$ cat src/rtl/seg7_scan_decoder_pkg.sv
// Shared 7-segment code table (active-low, bit0=a .. bit6=g), used by both the BCD encoder
// and this scan decoder so the two ends of the loop-back always agree on one table.
package seg7_scan_decoder_pkg;

  localparam logic [6:0] SEG_0     = 7'b1000000;
  localparam logic [6:0] SEG_1     = 7'b1111001;
  localparam logic [6:0] SEG_2     = 7'b0100100;
  localparam logic [6:0] SEG_3     = 7'b0110000;
  localparam logic [6:0] SEG_4     = 7'b0011001;
  localparam logic [6:0] SEG_5     = 7'b0010010;
  localparam logic [6:0] SEG_6     = 7'b0000010;
  localparam logic [6:0] SEG_7     = 7'b1111000;
  localparam logic [6:0] SEG_8     = 7'b0000000;
  localparam logic [6:0] SEG_9     = 7'b0010000;
  localparam logic [6:0] SEG_BLANK = 7'b1111111;

  localparam logic [3:0] BAD_DIGIT = 4'hF;

endpackage

$ cat src/rtl/seg7_to_bcd.sv
// Combinational active-low segment pattern to BCD decode; anything outside 0..9 (blank included)
// reports legal=0.
module seg7_to_bcd
  import seg7_scan_decoder_pkg::*;
(
  input  logic [6:0] seg_n,
  output logic [3:0] value,
  output logic       legal
);

  always_comb begin
    value = 4'd0;
    legal = 1'b1;
    case (seg_n)
      SEG_0:   value = 4'd0;
      SEG_1:   value = 4'd1;
      SEG_2:   value = 4'd2;
      SEG_3:   value = 4'd3;
      SEG_4:   value = 4'd4;
      SEG_5:   value = 4'd5;
      SEG_6:   value = 4'd6;
      SEG_7:   value = 4'd7;
      SEG_8:   value = 4'd8;
      SEG_9:   value = 4'd9;
      default: legal = 1'b0;
    endcase
  end

endmodule

$ cat src/rtl/seg7_scan_decoder.sv
// Samples a multiplexed active-low 7-seg bus, waits for a stable digit, and records the BCD
// value per anode position with frame and error reporting.
module seg7_scan_decoder
  import seg7_scan_decoder_pkg::*;
#(
  parameter int NUM_DIGITS    = 4,
  parameter int STABLE_CYCLES = 8
) (
  input  logic                    clk,
  input  logic                    rst,
  input  logic [6:0]              seg_n,
  input  logic [NUM_DIGITS-1:0]   an_n,
  input  logic                    clr_err,
  output logic [4*NUM_DIGITS-1:0] digits,
  output logic [NUM_DIGITS-1:0]   digit_valid,
  output logic                    update,
  output logic                    frame_done,
  output logic                    err_pulse,
  output logic                    err_sticky
);

  localparam int SW = 7 + NUM_DIGITS;
  localparam int IW = (NUM_DIGITS > 1) ? $clog2(NUM_DIGITS) : 1;

  typedef enum logic [1:0] {ST_IDLE, ST_SETTLE, ST_HOLD} state_t;

  state_t                          state, state_nx;
  logic [7:0]                      cnt, cnt_nx;
  logic [SW-1:0]                   s1, s2, prev;
  logic [6:0]                      seg_s;
  logic [NUM_DIGITS-1:0]           an_s;
  logic                            one_hot, changed, capture;
  logic [IW-1:0]                   idx;
  logic [NUM_DIGITS-1:0]           cap_mask, seen;
  logic [3:0]                      value;
  logic                            legal;
  logic [NUM_DIGITS-1:0][3:0]      digit_r;

  // Two-flop synchronisers; idle level is all ones so reset looks like a dark bus.
  always_ff @(posedge clk or negedge rst) begin
    if (!rst) begin
      s1   <= '1;
      s2   <= '1;
      prev <= '1;
    end else begin
      s1   <= {seg_n, an_n};
      s2   <= s1;
      prev <= s2;
    end
  end

  assign seg_s   = s2[SW-1:NUM_DIGITS];
  assign an_s    = s2[NUM_DIGITS-1:0];
  assign one_hot = $onehot(~an_s);
  assign changed = (s2 != prev);

  always_comb begin
    idx = '0;
    for (int i = 0; i < NUM_DIGITS; i++)
      if (!an_s[i]) idx = IW'(i);
  end

  seg7_to_bcd u_dec (
    .seg_n (seg_s),
    .value (value),
    .legal (legal)
  );

  always_ff @(posedge clk or negedge rst) begin
    if (!rst) begin
      state <= ST_IDLE;
      cnt   <= '0;
    end else begin
      state <= state_nx;
      cnt   <= cnt_nx;
    end
  end

  // The capture cycle needs one more matching sample after the counter saturates, which
  // places update at 2 sync + STABLE_CYCLES + 1 clocks after a clean input edge.
  always_comb begin
    state_nx = state;
    cnt_nx   = cnt;
    capture  = 1'b0;
    case (state)
      ST_IDLE: begin
        if (one_hot) begin
          state_nx = ST_SETTLE;
          cnt_nx   = 8'd1;
        end
      end
      ST_SETTLE, ST_HOLD: begin
        if (changed) begin
          if (one_hot) begin
            state_nx = ST_SETTLE;
            cnt_nx   = 8'd1;
          end else begin
            state_nx = ST_IDLE;
            cnt_nx   = 8'd0;
          end
        end else if (state == ST_SETTLE) begin
          if (cnt == 8'(STABLE_CYCLES)) begin
            capture  = 1'b1;
            state_nx = ST_HOLD;
          end else begin
            cnt_nx = cnt + 8'd1;
          end
        end
      end
      default: begin
        state_nx = ST_IDLE;
        cnt_nx   = 8'd0;
      end
    endcase
  end

  assign cap_mask = capture ? ~an_s : '0;

  always_ff @(posedge clk or negedge rst) begin
    if (!rst) begin
      digit_r     <= '0;
      digit_valid <= '0;
      update      <= 1'b0;
      err_pulse   <= 1'b0;
      err_sticky  <= 1'b0;
      seen        <= '0;
      frame_done  <= 1'b0;
    end else begin
      update     <= capture;
      err_pulse  <= capture & ~legal;
      err_sticky <= (err_sticky & ~clr_err) | err_pulse;
      frame_done <= &seen;
      // A capture landing in the clearing cycle belongs to the new frame.
      seen       <= ((&seen) ? '0 : seen) | cap_mask;
      if (capture) begin
        digit_r[idx]     <= legal ? value : BAD_DIGIT;
        digit_valid[idx] <= legal;
      end
    end
  end

  assign digits = digit_r;

endmodule

$ cat config.mk
export PLATFORM = asap7
export DESIGN_NAME = seg7_scan_decoder
export DESIGN_NICKNAME = d
export VERILOG_FILES = /design/src/rtl/seg7_scan_decoder_pkg.sv /design/src/rtl/seg7_to_bcd.sv /design/src/rtl/seg7_scan_decoder.sv
export SDC_FILE = /design/constraint.sdc
export NUM_CORES = 1
export LEC_CHECK = 0
export BUFFER_PORTS_ARGS = -buffer_cell BUFx2_ASAP7_75t_R
export CORE_MARGIN = 1
export CORE_UTILIZATION = 45
export CORNER = BC
export DETAILED_ROUTE_END_ITERATION = 10
export GPL_ROUTABILITY_DRIVEN = 1
export PLACE_DENSITY = 0.7
export REMOVE_ABC_BUFFERS = 1
export SYNTH_ARGS = -nofsm -noshare
export SYNTH_HDL_FRONTEND = slang
export SYNTH_HIERARCHICAL = 1
export SYNTH_MINIMUM_KEEP_SIZE = 0
export SYNTH_SLANG_ARGS = --single-unit
$ cat constraint.sdc
# times in ps, capacitances in fF
create_clock -name clk -period 240 [get_ports clk]
set_clock_uncertainty 10 [all_clocks]
set_input_delay 12 -clock clk [delete_from_list [all_inputs] [get_ports clk]]
set_output_delay 12 -clock clk [all_outputs]
set_load 5 [all_outputs]
==> flow_summary_export.csv, run 1 <==
group,metric,value,unit
placed_design,gp_congestion,0.581,
timing,max_slew.worst_pin.slew,70.7,ps
worst_setup_path,cp_max_fo,10,
floorplan,row_count,38,
cts,cts.sinks,71,
placed_design,hpwl,594,um
logic_synthesis,syn_area,48.6,sq um
cts,clkTransAtPathRegs,25,ps
status,violations,"setup timing",
floorplan,die_y,12.4,um
drt,viasPerCell,5.60,
timing,max_freq,4160,MHz
floorplan,core_area,106,sq um
global_route,grt.overflow.total,0,
floorplan,start_util,45.9,%
cells_and_area,drive_gt1_share,40.0,%
timing,hold_slack,4.84,ps
logic_synthesis,synth_flop_cell,"DFFASRHQNx1",
floorplan,pin_count,38,
pwr,leakage,0.0317,uW
pwr,pwr-share-seq,43.2,%
cells_and_area,stdcell_count,598,
pwr,combPwrFrac,16.5,%
timing,relSlewSlack,77.9,%
cells_and_area,nNetsFinal,531,
floorplan,die_area,153,sq um
logic_synthesis,async_flop_share,100,%
placed_design,dpl_cell_area,57.9,sq um
global_route,grt_max_degree,28,
worst_setup_path,cpPeakStageDelay,48,ps
cts,cts_buffer_depth,2,
logic_synthesis,synth_commonest_cells,"DFFASRHQNx1, INVx1, NAND2x1, OA21x2, AO21x1",
logic_synthesis,synth.ff_latch_count,71,
timing,fin_ws,-0.180,ps
logic_synthesis,yosys-top-cells-area,"DFFASRHQNx1, INVx1, NAND2x1",
worst_setup_path,cpMaxStageDelayCell,"DFFASRHQNx1",
drt,drt-initial-drc-count,141,
worst_setup_path,critPathLaunchType,"flop",
floorplan,die_w,12.4,um
worst_setup_path,rrSetupSlack,-0.2,ps
pwr,sw_frac_of_total,31.2,%
cts,cts-root-buf,"BUFx2",
cts,tritoncts,"done",
pwr,pwr-share-clk,40.3,%
cts,ctsHtreeMaxLevel,3,
cells_and_area,diodes,0,
logic_synthesis,seq_area_frac_synth,55.4,%
drt,drcViolationCount,0,
timing,setup_viol,1,
logic_synthesis,synth_cell_types,35,
pwr,power_density,11200,nW/um^2
timing,timing.final.hold_violations,0,
pwr,vdd_drop_max,0.00438,V
cells_and_area,stdcell_area,64.6,sq um
drt,ant_nets,0,
cts,cts_buffers,9,
drt,wl_per_cell,1.39,um
logic_synthesis,synth.most_common_cell,"DFFASRHQNx1",
drt,firstDrtPassIters,4,
logic_synthesis,synth.avg_cell_area,0.155,sq um
logic_synthesis,synth.largest_area_cell,"DFFASRHQNx1",
pwr,internal-power,497,uW
placed_design,place_inst,515,
global_route,grt.total_usage,7.07,%
job,max-cap-violations,0,
global_route,grt_pass1_wl,1410,um
worst_setup_path,path_cells,"XOR2x2 > OR4x2 > OR3x1 > OR5x1 > BUFx6f > NAND2x1 > OA21x2",
logic_synthesis,ys_warn_count,33,
cts,clk_latency,47,ps
pwr,power.switching,225,uW
timing,rsz0062_at_grt,"yes",
global_route,grt_pass1_vias,3275,
min_path,hold_path_class,"in -> reg",
drt,vias,3347,
worst_setup_path,crit_required,263,ps
timing,fin_crit_sh,100,%
logic_synthesis,synth_top_area_share,55.4,%
drt,routed_wl,830,um
timing,post-route-min-period,240,ps
logic_synthesis,postSynthCellCount,314,
timing,tns,-0.180,ps
worst_setup_path,worst_setup_path_end_kind,"flop",
cells_and_area,fillerInstances,575,
timing,slew_violations,0,
status,outcome,"finished with violations",
worst_setup_path,criticalPathCategory,"reg -> reg",
cells_and_area,area_growth,33.0,%
placed_design,port_buffers,37,
worst_setup_path,cp_data_arrival_time,263,ps
-- stage by stage --
stage / worst slack (ps) / total power, uW / util [%]
6_report: -0.180 / 721 / 61.0
5_1_grt: -5.49 / 748 / 61.0
4_1_cts: 0.389 / 723 / 60.6
3_5_place_dp: -5.01 / 415 / 54.7
3_3_place_gp: 0.236 / 414 / 54.7
2_1_floorplan: -28.4 / 380 / -
-- final cells by class --
cell class | instances | area (sq um) | share of cell area (%)
tap | 76 | 2.22 | 3.43
multi-input combinational | 160 | 17.1 | 26.5
clock buffer | 12 | 1.30 | 2.01
sequential | 71 | 26.9 | 41.7
timing repair buffer | 136 | 10.6 | 16.4
inverter | 68 | 3.00 | 4.65
tie | 71 | 3.11 | 4.81
clock inverter | 4 | 0.306 | 0.474
-- critical path, delay by kind of cell, from the launching register on --
kind / cells / cell delay, ps
AO/OA/AOI/OAI: 1 / 17
XOR/XNOR: 1 / 22
buffers and inverters: 1 / 18
flip-flops: 1 / 48
AND/OR/NAND/NOR: 4 / 109
-- power by group through the flow --
stage | combinational [uW] | sequential, uW | clock, uW
3_5_place_dp | 94.3 | 321 | 0
6_report | 119 | 312 | 291
3_3_place_gp | 93.4 | 321 | 0
5_1_grt | 125 | 312 | 310
2_1_floorplan | 55.6 | 325 | 0
4_1_cts | 116 | 312 | 295
-- path summary, 6_finish.rpt --
path | to | cells after the start | start
max | digits[6] | 7 | s2[5]
min | err_sticky | 6 | clr_err
max reg2reg | digits[6] | 7 | s2[5]
min reg2reg | s2[6] | 1 | s1[6]
max in group asynchronous | s2[8] | 5 | rst
min in group asynchronous | prev[4] | 5 | rst
-- kinds of logic (layout without fill, tap and decap cells) --
logic type	Yosys count	in the layout	share of synthesized area, %
and+or+nand+nor	88	88	17.6
DFF	71	71	55.4
buffers and inverters	82	220	9.46
xor gates and xnor gates	13	13	4.35
adders and majority gates	1	1	0.270
AOI/OAI and AO/OA	58	58	12.8
other	1	71	0.0901
-- cells in the final DEF (no fill, tap or decap), types with 4 or more instances in the layout --
cell type and count:
AND3x1 11, AND5x1 6, AND4x1 5, AO221x1 5, OR3x1 4, OA211x2 4, INVx1 66, XOR2x2 8
DFFASRHQNx1 71, AND2x2 5, NAND2x1 28, BUFx2 109, OA21x2 24, TIEHIx1 71, BUFx3 33, AO21x1 14
NOR2x1 13
-- registers in the layout, summed over array words and instances (netlist names) --
name,count
err_sticky,1
digit_valid,4
s2,11
cnt,8
err_pulse,1
digits,16
s1,11
update,1
state,2
prev,11
seen,4
frame_done,1
-- per-layer routing --
metal	wire, um	global-route usage (%)
M6	0	0
M2	308	15.3
M5	21	2.59
M4	76	2.34
M3	423	14.6
M7	0	0
-- repair_timing --
item,in CTS,in global routing
pin swaps,0,3
hold endpoints to repair,30,0
setup buffers,0,4
setup endpoints to repair,17,26
hold buffers,63,0
gates cloned,0,0
resized for setup,3,3
Power figures use the tool's default switching activity.
==> inputs of run 2 (changes only) <==
--- a/config.mk
+++ b/config.mk
@@ -5,13 +5,14 @@
 export SDC_FILE = /design/constraint.sdc
 export NUM_CORES = 1
 export LEC_CHECK = 0
-export BUFFER_PORTS_ARGS = -buffer_cell BUFx2_ASAP7_75t_R
+export BUFFER_PORTS_ARGS = -buffer_cell BUFx4_ASAP7_75t_R
 export CORE_MARGIN = 1
 export CORE_UTILIZATION = 45
 export CORNER = BC
+export CTS_BUF_LIST = BUFx2_ASAP7_75t_R
 export DETAILED_ROUTE_END_ITERATION = 10
 export GPL_ROUTABILITY_DRIVEN = 1
-export PLACE_DENSITY = 0.7
+export PLACE_DENSITY = 0.67
 export REMOVE_ABC_BUFFERS = 1
 export SYNTH_ARGS = -nofsm -noshare
 export SYNTH_HDL_FRONTEND = slang
==> constraint.sdc (replaced) <==
# times in ps, capacitances in fF
create_clock -name clk -period 289 [get_ports clk]
set_clock_uncertainty 10 [all_clocks]
set_input_delay 14.45 -clock clk [delete_from_list [all_inputs] [get_ports clk]]
set_output_delay 14.45 -clock clk [all_outputs]
set_load 5 [all_outputs]
==> run 2 against run 1 <==
The run now ends clean. Global-route usage down 0.25 points. Die area stayed put. First-iteration DRC count fell by 35%. Utilization decreased by 3.0 points. Final area decreased by 4.9%. Setup slack improved by 23 ps. Critical path depth is the same. Maximum frequency down 9.9%. Sequential cell count unchanged. Largest cell class unchanged. Largest power group unchanged. Highest routed layer unchanged.
==> flow_summary_export.csv, run 2 (synthesized netlist as in run 1, its figures left out) <==
group,metric,value,unit
floorplan,core_area,106,sq um
worst_setup_path,crit_required,312,ps
worst_setup_path,cpPeakStageDelay,48,ps
drt,dr_wl_m4,71,um
timing,setup_viol,0,
global_route,grt_max_degree,54,
drt,m2_length,305,um
global_route,grt.total_usage,6.83,%
worst_setup_path,rrSetupSlack,22,ps
cts,cts-root-buf,"BUFx2",
timing,rsz0062_at_grt,"no",
drt,ant_nets,0,
timing,fin_crit_sh,92.2,%
floorplan,die_w,12.4,um
cells_and_area,layout_common_cells,"DFFASRHQNx1, TIEHIx1, INVx1",
worst_setup_path,critPathLaunchType,"flop",
cts,clkTransAtPathRegs,27,ps
placed_design,gp_congestion,0.575,
cells_and_area,fillerInstances,581,
timing,tns,0,ps
worst_setup_path,crit_start,"s2[4]",
cts,post-cts-setup-buffers,0,
timing,relSlewSlack,57.7,%
cts,cts_buffers,9,
drt,viasPerCell,5.74,
timing,slew_violations,0,
placed_design,place_inst,489,
placed_design,port_buffers,37,
cells_and_area,diodes,0,
floorplan,row_count,38,
global_route,grt_pass1_wl,1360,um
drt,firstDrtPassIters,4,
cells_and_area,stdcell_area,61.4,sq um
timing,timing.final.hold_violations,0,
timing,post-route-min-period,267,ps
placed_design,hpwl,568,um
worst_setup_path,worst_setup_path_end_kind,"flop",
cts,ctsHtreeMaxLevel,3,
worst_setup_path,reg2reg_to,"digits[5]",
worst_setup_path,criticalPathCategory,"reg -> reg",
drt,vias,3192,
worst_setup_path,critPathTopFamily,"simple AND/OR/NAND/NOR gates",
job,max-cap-violations,0,
cells_and_area,area_growth,26.4,%
timing,max_freq,3750,MHz
status,outcome,"finished, final reports clean",
floorplan,start_util,45.9,%
floorplan,die_area,153,sq um
cells_and_area,multiInputGateArea,17.0,sq um
cells_and_area,stdcell_count,556,
worst_setup_path,cp_max_fo,9,
cells_and_area,regArea,26.9,sq um
pwr,power_density,8690,nW/um^2
drt,drcViolationCount,0,
floorplan,pin_count,38,
pwr,vdd_drop_max,0.00253,V
worst_setup_path,reg2regPathDepth,7,
global_route,grt.overflow.total,0,
worst_setup_path,critPathBufInv,1,
pwr,leakage,0.0284,uW
drt,drt-initial-drc-count,92,
placed_design,dpl_cell_area,56.5,sq um
drt,wl_per_cell,1.46,um
cells_and_area,largest_reg_flops,16,
min_path,hold_path_class,"in -> async",
worst_setup_path,r2r_start,"s2[4]",
worst_setup_path,cp_data_arrival_time,290,ps
cts,cts.sinks,71,
cells_and_area,drive_gt1_share,33.5,%
worst_setup_path,critPathCapture,"digits[5]",
floorplan,die_y,12.4,um
cells_and_area,postLayoutCoreUtil,58.0,%
cts,cts_buffer_depth,2,
global_route,grt_pass1_vias,3070,
worst_setup_path,path_depth,7,
pwr,finalPower,533,uW
worst_setup_path,path_cells,"INVx1 > NOR3x2 > AND4x1 > OR3x2 > OR4x1 > NAND2x1 > OA21x2",
drt,dr_wl_m3,408,um
drt,routed_wl,811,um
cts,tritoncts,"done",
worst_setup_path,cpMaxStageDelayCell,"DFFASRHQNx1",
timing,max_slew.worst_pin.slew,135,ps
cells_and_area,nNetsFinal,489,
cts,clk_latency,47,ps
[run 2: cell types whose count changed in the layout (fill, tap and decap cells not counted), sizes merged]
| cell | change |
|---|---|
| BUF | -45 |
| INV | +3 |
[run 2: worst min-delay path, cell delays in order]
cell   delay [ps]
BUFx2          10
BUFx2          11
BUFx4          40
[run 2: layout make-up]
| type | instances | area share (%) |
|---|---|---|
| Sequential cell | 71 | 43.8 |
| Inverter | 68 | 4.84 |
| Clock buffer | 9 | 1.07 |
| Clock inverter | 7 | 0.807 |
| Tap cell | 76 | 3.61 |
| Tie cell | 71 | 5.06 |
| Multi-Input combinational cell | 160 | 27.7 |
| Timing Repair Buffer | 94 | 13.1 |
[run 2: power breakdown]
part / total, uW / internal (uW) / switching, uW
sequential: 260 / 253 / 6.55
combinational: 86.4 / 39.6 / 46.8
clock: 187 / 53.1 / 134
total: 533 / 346 / 187
[run 2: worst min-delay path by stage]
stage / start / end / slack [ps] / cells past startpoint
6_report: rst / s1[5] / 5 / 3
5_1_grt: seg_n[5] / s1[9] / 3 / 5
4_1_cts: rst / cnt[2] / 3 / 3
3_5_place_dp: seg_n[3] / s1[7] / 11 / 1
3_3_place_gp: seg_n[4] / s1[8] / 11 / 1
2_1_floorplan: rst / prev[0] / -21 / 0
[run 2: routing by layer]
metal  global-route usage (%)  part of all wire, %  vias up
M1                          -                    -     1255
M3                       13.8                   50      166
M5                       2.80                  3.1        0
M7                          0                    0        -
M2                       15.1                   38     1745
M4                       2.00                  8.8       26
M6                          0                    0        0
[run 2: per-stage QoR]
| step | hold WS [ps] | worst slack (ps) |
|---|---|---|
| 3_3_place_gp | 10.7 | 27.1 |
| 6_report | 4.65 | 22.5 |
| 3_5_place_dp | 10.7 | 25.9 |
| 5_1_grt | 3.28 | 10.2 |
| 2_1_floorplan | -21.3 | 20.6 |
| 4_1_cts | 3.33 | 20.5 |
[run 2: repair_timing]
item | in CTS | in global routing
hold buffers | 51 | 0
gates resized for setup | 0 | 0
hold endpoints to repair | 56 | 0
==> inputs of run 3 (changes only) <==
--- a/config.mk
+++ b/config.mk
@@ -12,7 +12,7 @@
 export CTS_BUF_LIST = BUFx2_ASAP7_75t_R
 export DETAILED_ROUTE_END_ITERATION = 10
 export GPL_ROUTABILITY_DRIVEN = 1
-export PLACE_DENSITY = 0.67
+export PLACE_DENSITY = 0.7
 export REMOVE_ABC_BUFFERS = 1
 export SYNTH_ARGS = -nofsm -noshare
 export SYNTH_HDL_FRONTEND = slang
==> constraint.sdc (replaced) <==
# times in ps, capacitances in fF
create_clock -name clk -period 230 [get_ports clk]
set_clock_uncertainty 10 [all_clocks]
set_input_delay 11.5 -clock clk [delete_from_list [all_inputs] [get_ports clk]]
set_output_delay 11.5 -clock clk [all_outputs]
set_load 5 [all_outputs]
==> run 3 against run 2 <==
The run now ends with setup timing unresolved. Utilization up 4.3 points. Routed wire length up 4.7%. Global-route usage increased by 0.44 points. Critical path depth did not move. Sequential power increased by 25%. Setup slack got worse by 27 ps.
==> flow_summary_export.csv, run 3 (synthesized netlist as in run 1, its figures left out) <==
group,metric,value,unit
cells_and_area,area_growth,35.8,%
worst_setup_path,r2r_start,"s2[5]",
pwr,power_density,10300,nW/um^2
status,outcome,"finished with violations",
min_path,hold_end,"s1[0]",
min_path,hold_path_class,"in -> reg",
global_route,grt_pass1_wl,1450,um
cells_and_area,largest_reg_flops,16,
drt,m2_length,316,um
floorplan,die_y,12.4,um
worst_setup_path,crit_required,253,ps
pwr,pwr-share-clk,33.4,%
floorplan,core_area,106,sq um
drt,dr_wl_m4,78,um
timing,slew_violations,0,
timing,timing.final.hold_violations,0,
pwr,sw_frac_of_total,33.5,%
timing,rsz0062_at_grt,"yes",
timing,tns,-55.7,ps
min_path,min_path_cells,5,
cells_and_area,stdcell_area,66.0,sq um
drt,firstDrtPassIters,4,
timing,hold_slack,4.65,ps
worst_setup_path,rrSetupSlack,-5,ps
global_route,grt_max_degree,38,
cts,tritoncts,"done",
drt,drcViolationCount,0,
drt,ant_nets,0,
floorplan,start_util,45.9,%
floorplan,row_count,38,
cells_and_area,nNetsFinal,534,
worst_setup_path,critPathLaunchType,"flop",
cts,ctsHtreeMaxLevel,3,
timing,post-route-min-period,235,ps
pwr,power.switching,226,uW
cts,clk_latency,45,ps
placed_design,gp_congestion,0.588,
timing,fin_crit_sh,102,%
timing,relSlewSlack,63.9,%
cts,clkTransAtPathRegs,25,ps
drt,viasPerCell,5.73,
global_route,grt.total_usage,7.26,%
timing,fin_ws,-4.93,ps
min_path,min_from,"an_n[0]",
cts,cts_buffers,9,
floorplan,die_area,153,sq um
drt,routed_wl,849,um
pwr,internal-power,450,uW
cts,cts_buffer_depth,2,
floorplan,pin_count,38,
placed_design,hpwl,577,um
drt,dr_wl_m3,433,um
job,max-cap-violations,0,
drt,vias,3443,
cells_and_area,drive_gt1_share,41.9,%
status,violations,"setup timing",
timing,setup_viol,19,
cells_and_area,diodes,0,
worst_setup_path,criticalPathCategory,"reg -> reg",
worst_setup_path,reg2reg_to,"digits[2]",
timing,max_slew.worst_pin.slew,116,ps
cts,cts.sinks,71,
floorplan,die_w,12.4,um
worst_setup_path,cp_max_fo,8,
pwr,combPwrFrac,18.5,%
pwr,vdd_drop_max,0.00335,V
placed_design,dpl_cell_area,60.0,sq um
drt,drt-initial-drc-count,72,
drt,wl_per_cell,1.41,um
cells_and_area,layout_common_cells,"DFFASRHQNx1, TIEHIx1, BUFx2",
pwr,pwr-share-seq,48.1,%
worst_setup_path,cp_data_arrival_time,258,ps
placed_design,port_buffers,37,
global_route,grt_pass1_vias,3265,
timing,max_freq,4260,MHz
worst_setup_path,reg2regPathDepth,7,
pwr,leakage,0.0343,uW
global_route,grt.overflow.total,0,
worst_setup_path,worst_setup_path_end_kind,"flop",
cts,cts-root-buf,"BUFx2",
==> run 3: changes by cell type in the layout (fill, tap and decap cells not counted), moves of 2 or more <==
cell     delta
BUFx3      +40
INVx1       -6
INVx2       +6
BUFx2       +3
BUFx6f      +3
NAND2x1     -3
NAND2x2     +3
OR3x1       -2
OR3x2       +2
==> run 3: critical path, stage by stage (launching register included) <==
cell,delay (ps)
DFFASRHQNx1,50
XOR2x2,23
OR4x2,32
OR3x2,30
OR5x1,31
BUFx6f,18
NAND2x1,9
OA21x2,17
==> run 3: repair_timing <==
action                     4_1_cts  5_1_grt
resized for setup                9        6
gates cloned                     1        0
pin swaps                        7        0
setup buffers                    2        3
setup endpoints to repair       27       27
hold endpoints to repair        55        0
hold buffers                    52        0
==> run 3: cell type report <==
type	count	area, sq um
multi-input combinational	161	17.5
clock inverter	5	0.306
inverter	68	3.06
sequential	71	26.9
fill	584	39.8
timing repair buffer	138	12.0
tap	76	2.22
clock buffer	11	0.802
tie	71	3.11
==> run 3: per-layer routing <==
| layer | vias to the layer above | share of wire, % | GRT usage [%] |
|---|---|---|---|
| M6 | 0 | 0 | 0 |
| M5 | 0 | 2.5 | 2.59 |
| M7 | - | 0 | 0 |
| M2 | 1902 | 37 | 15.7 |
| M4 | 21 | 9.2 | 2.11 |
| M3 | 172 | 51 | 15.3 |
| M1 | 1348 | - | - |
==> run 3: power by group through the flow <==
stage          combinational (uW)  sequential [uW]  clock (uW)
2_1_floorplan                58.0              339           0
3_5_place_dp                  103              335           0
3_3_place_gp                  102              335           0
5_1_grt                       132              326         245
6_report                      125              325         226
4_1_cts                       123              325         230
==> run 3: metrics by stage <==
stage	setup WS, ps	util [%]	total power (uW)	cells
2_1_floorplan	-38.4	-	397	370
3_3_place_gp	-8.84	56.7	437	527
3_5_place_dp	-10.9	56.7	438	527
4_1_cts	-4.57	61.8	679	598
5_1_grt	-9.79	62.3	702	601
6_report	-4.93	62.3	677	601
==> run 3: worst max-delay path by stage <==
stage	start	end	slack, ps
6_report	s2[5]	digits[2]	-5
3_3_place_gp	s2[6]	digits[11]	-9
5_1_grt	s2[5]	digits[6]	-10
2_1_floorplan	s2[2]	digits[6]	-38
3_5_place_dp	s2[6]	digits[11]	-11
4_1_cts	s2[5]	digits[7]	-5
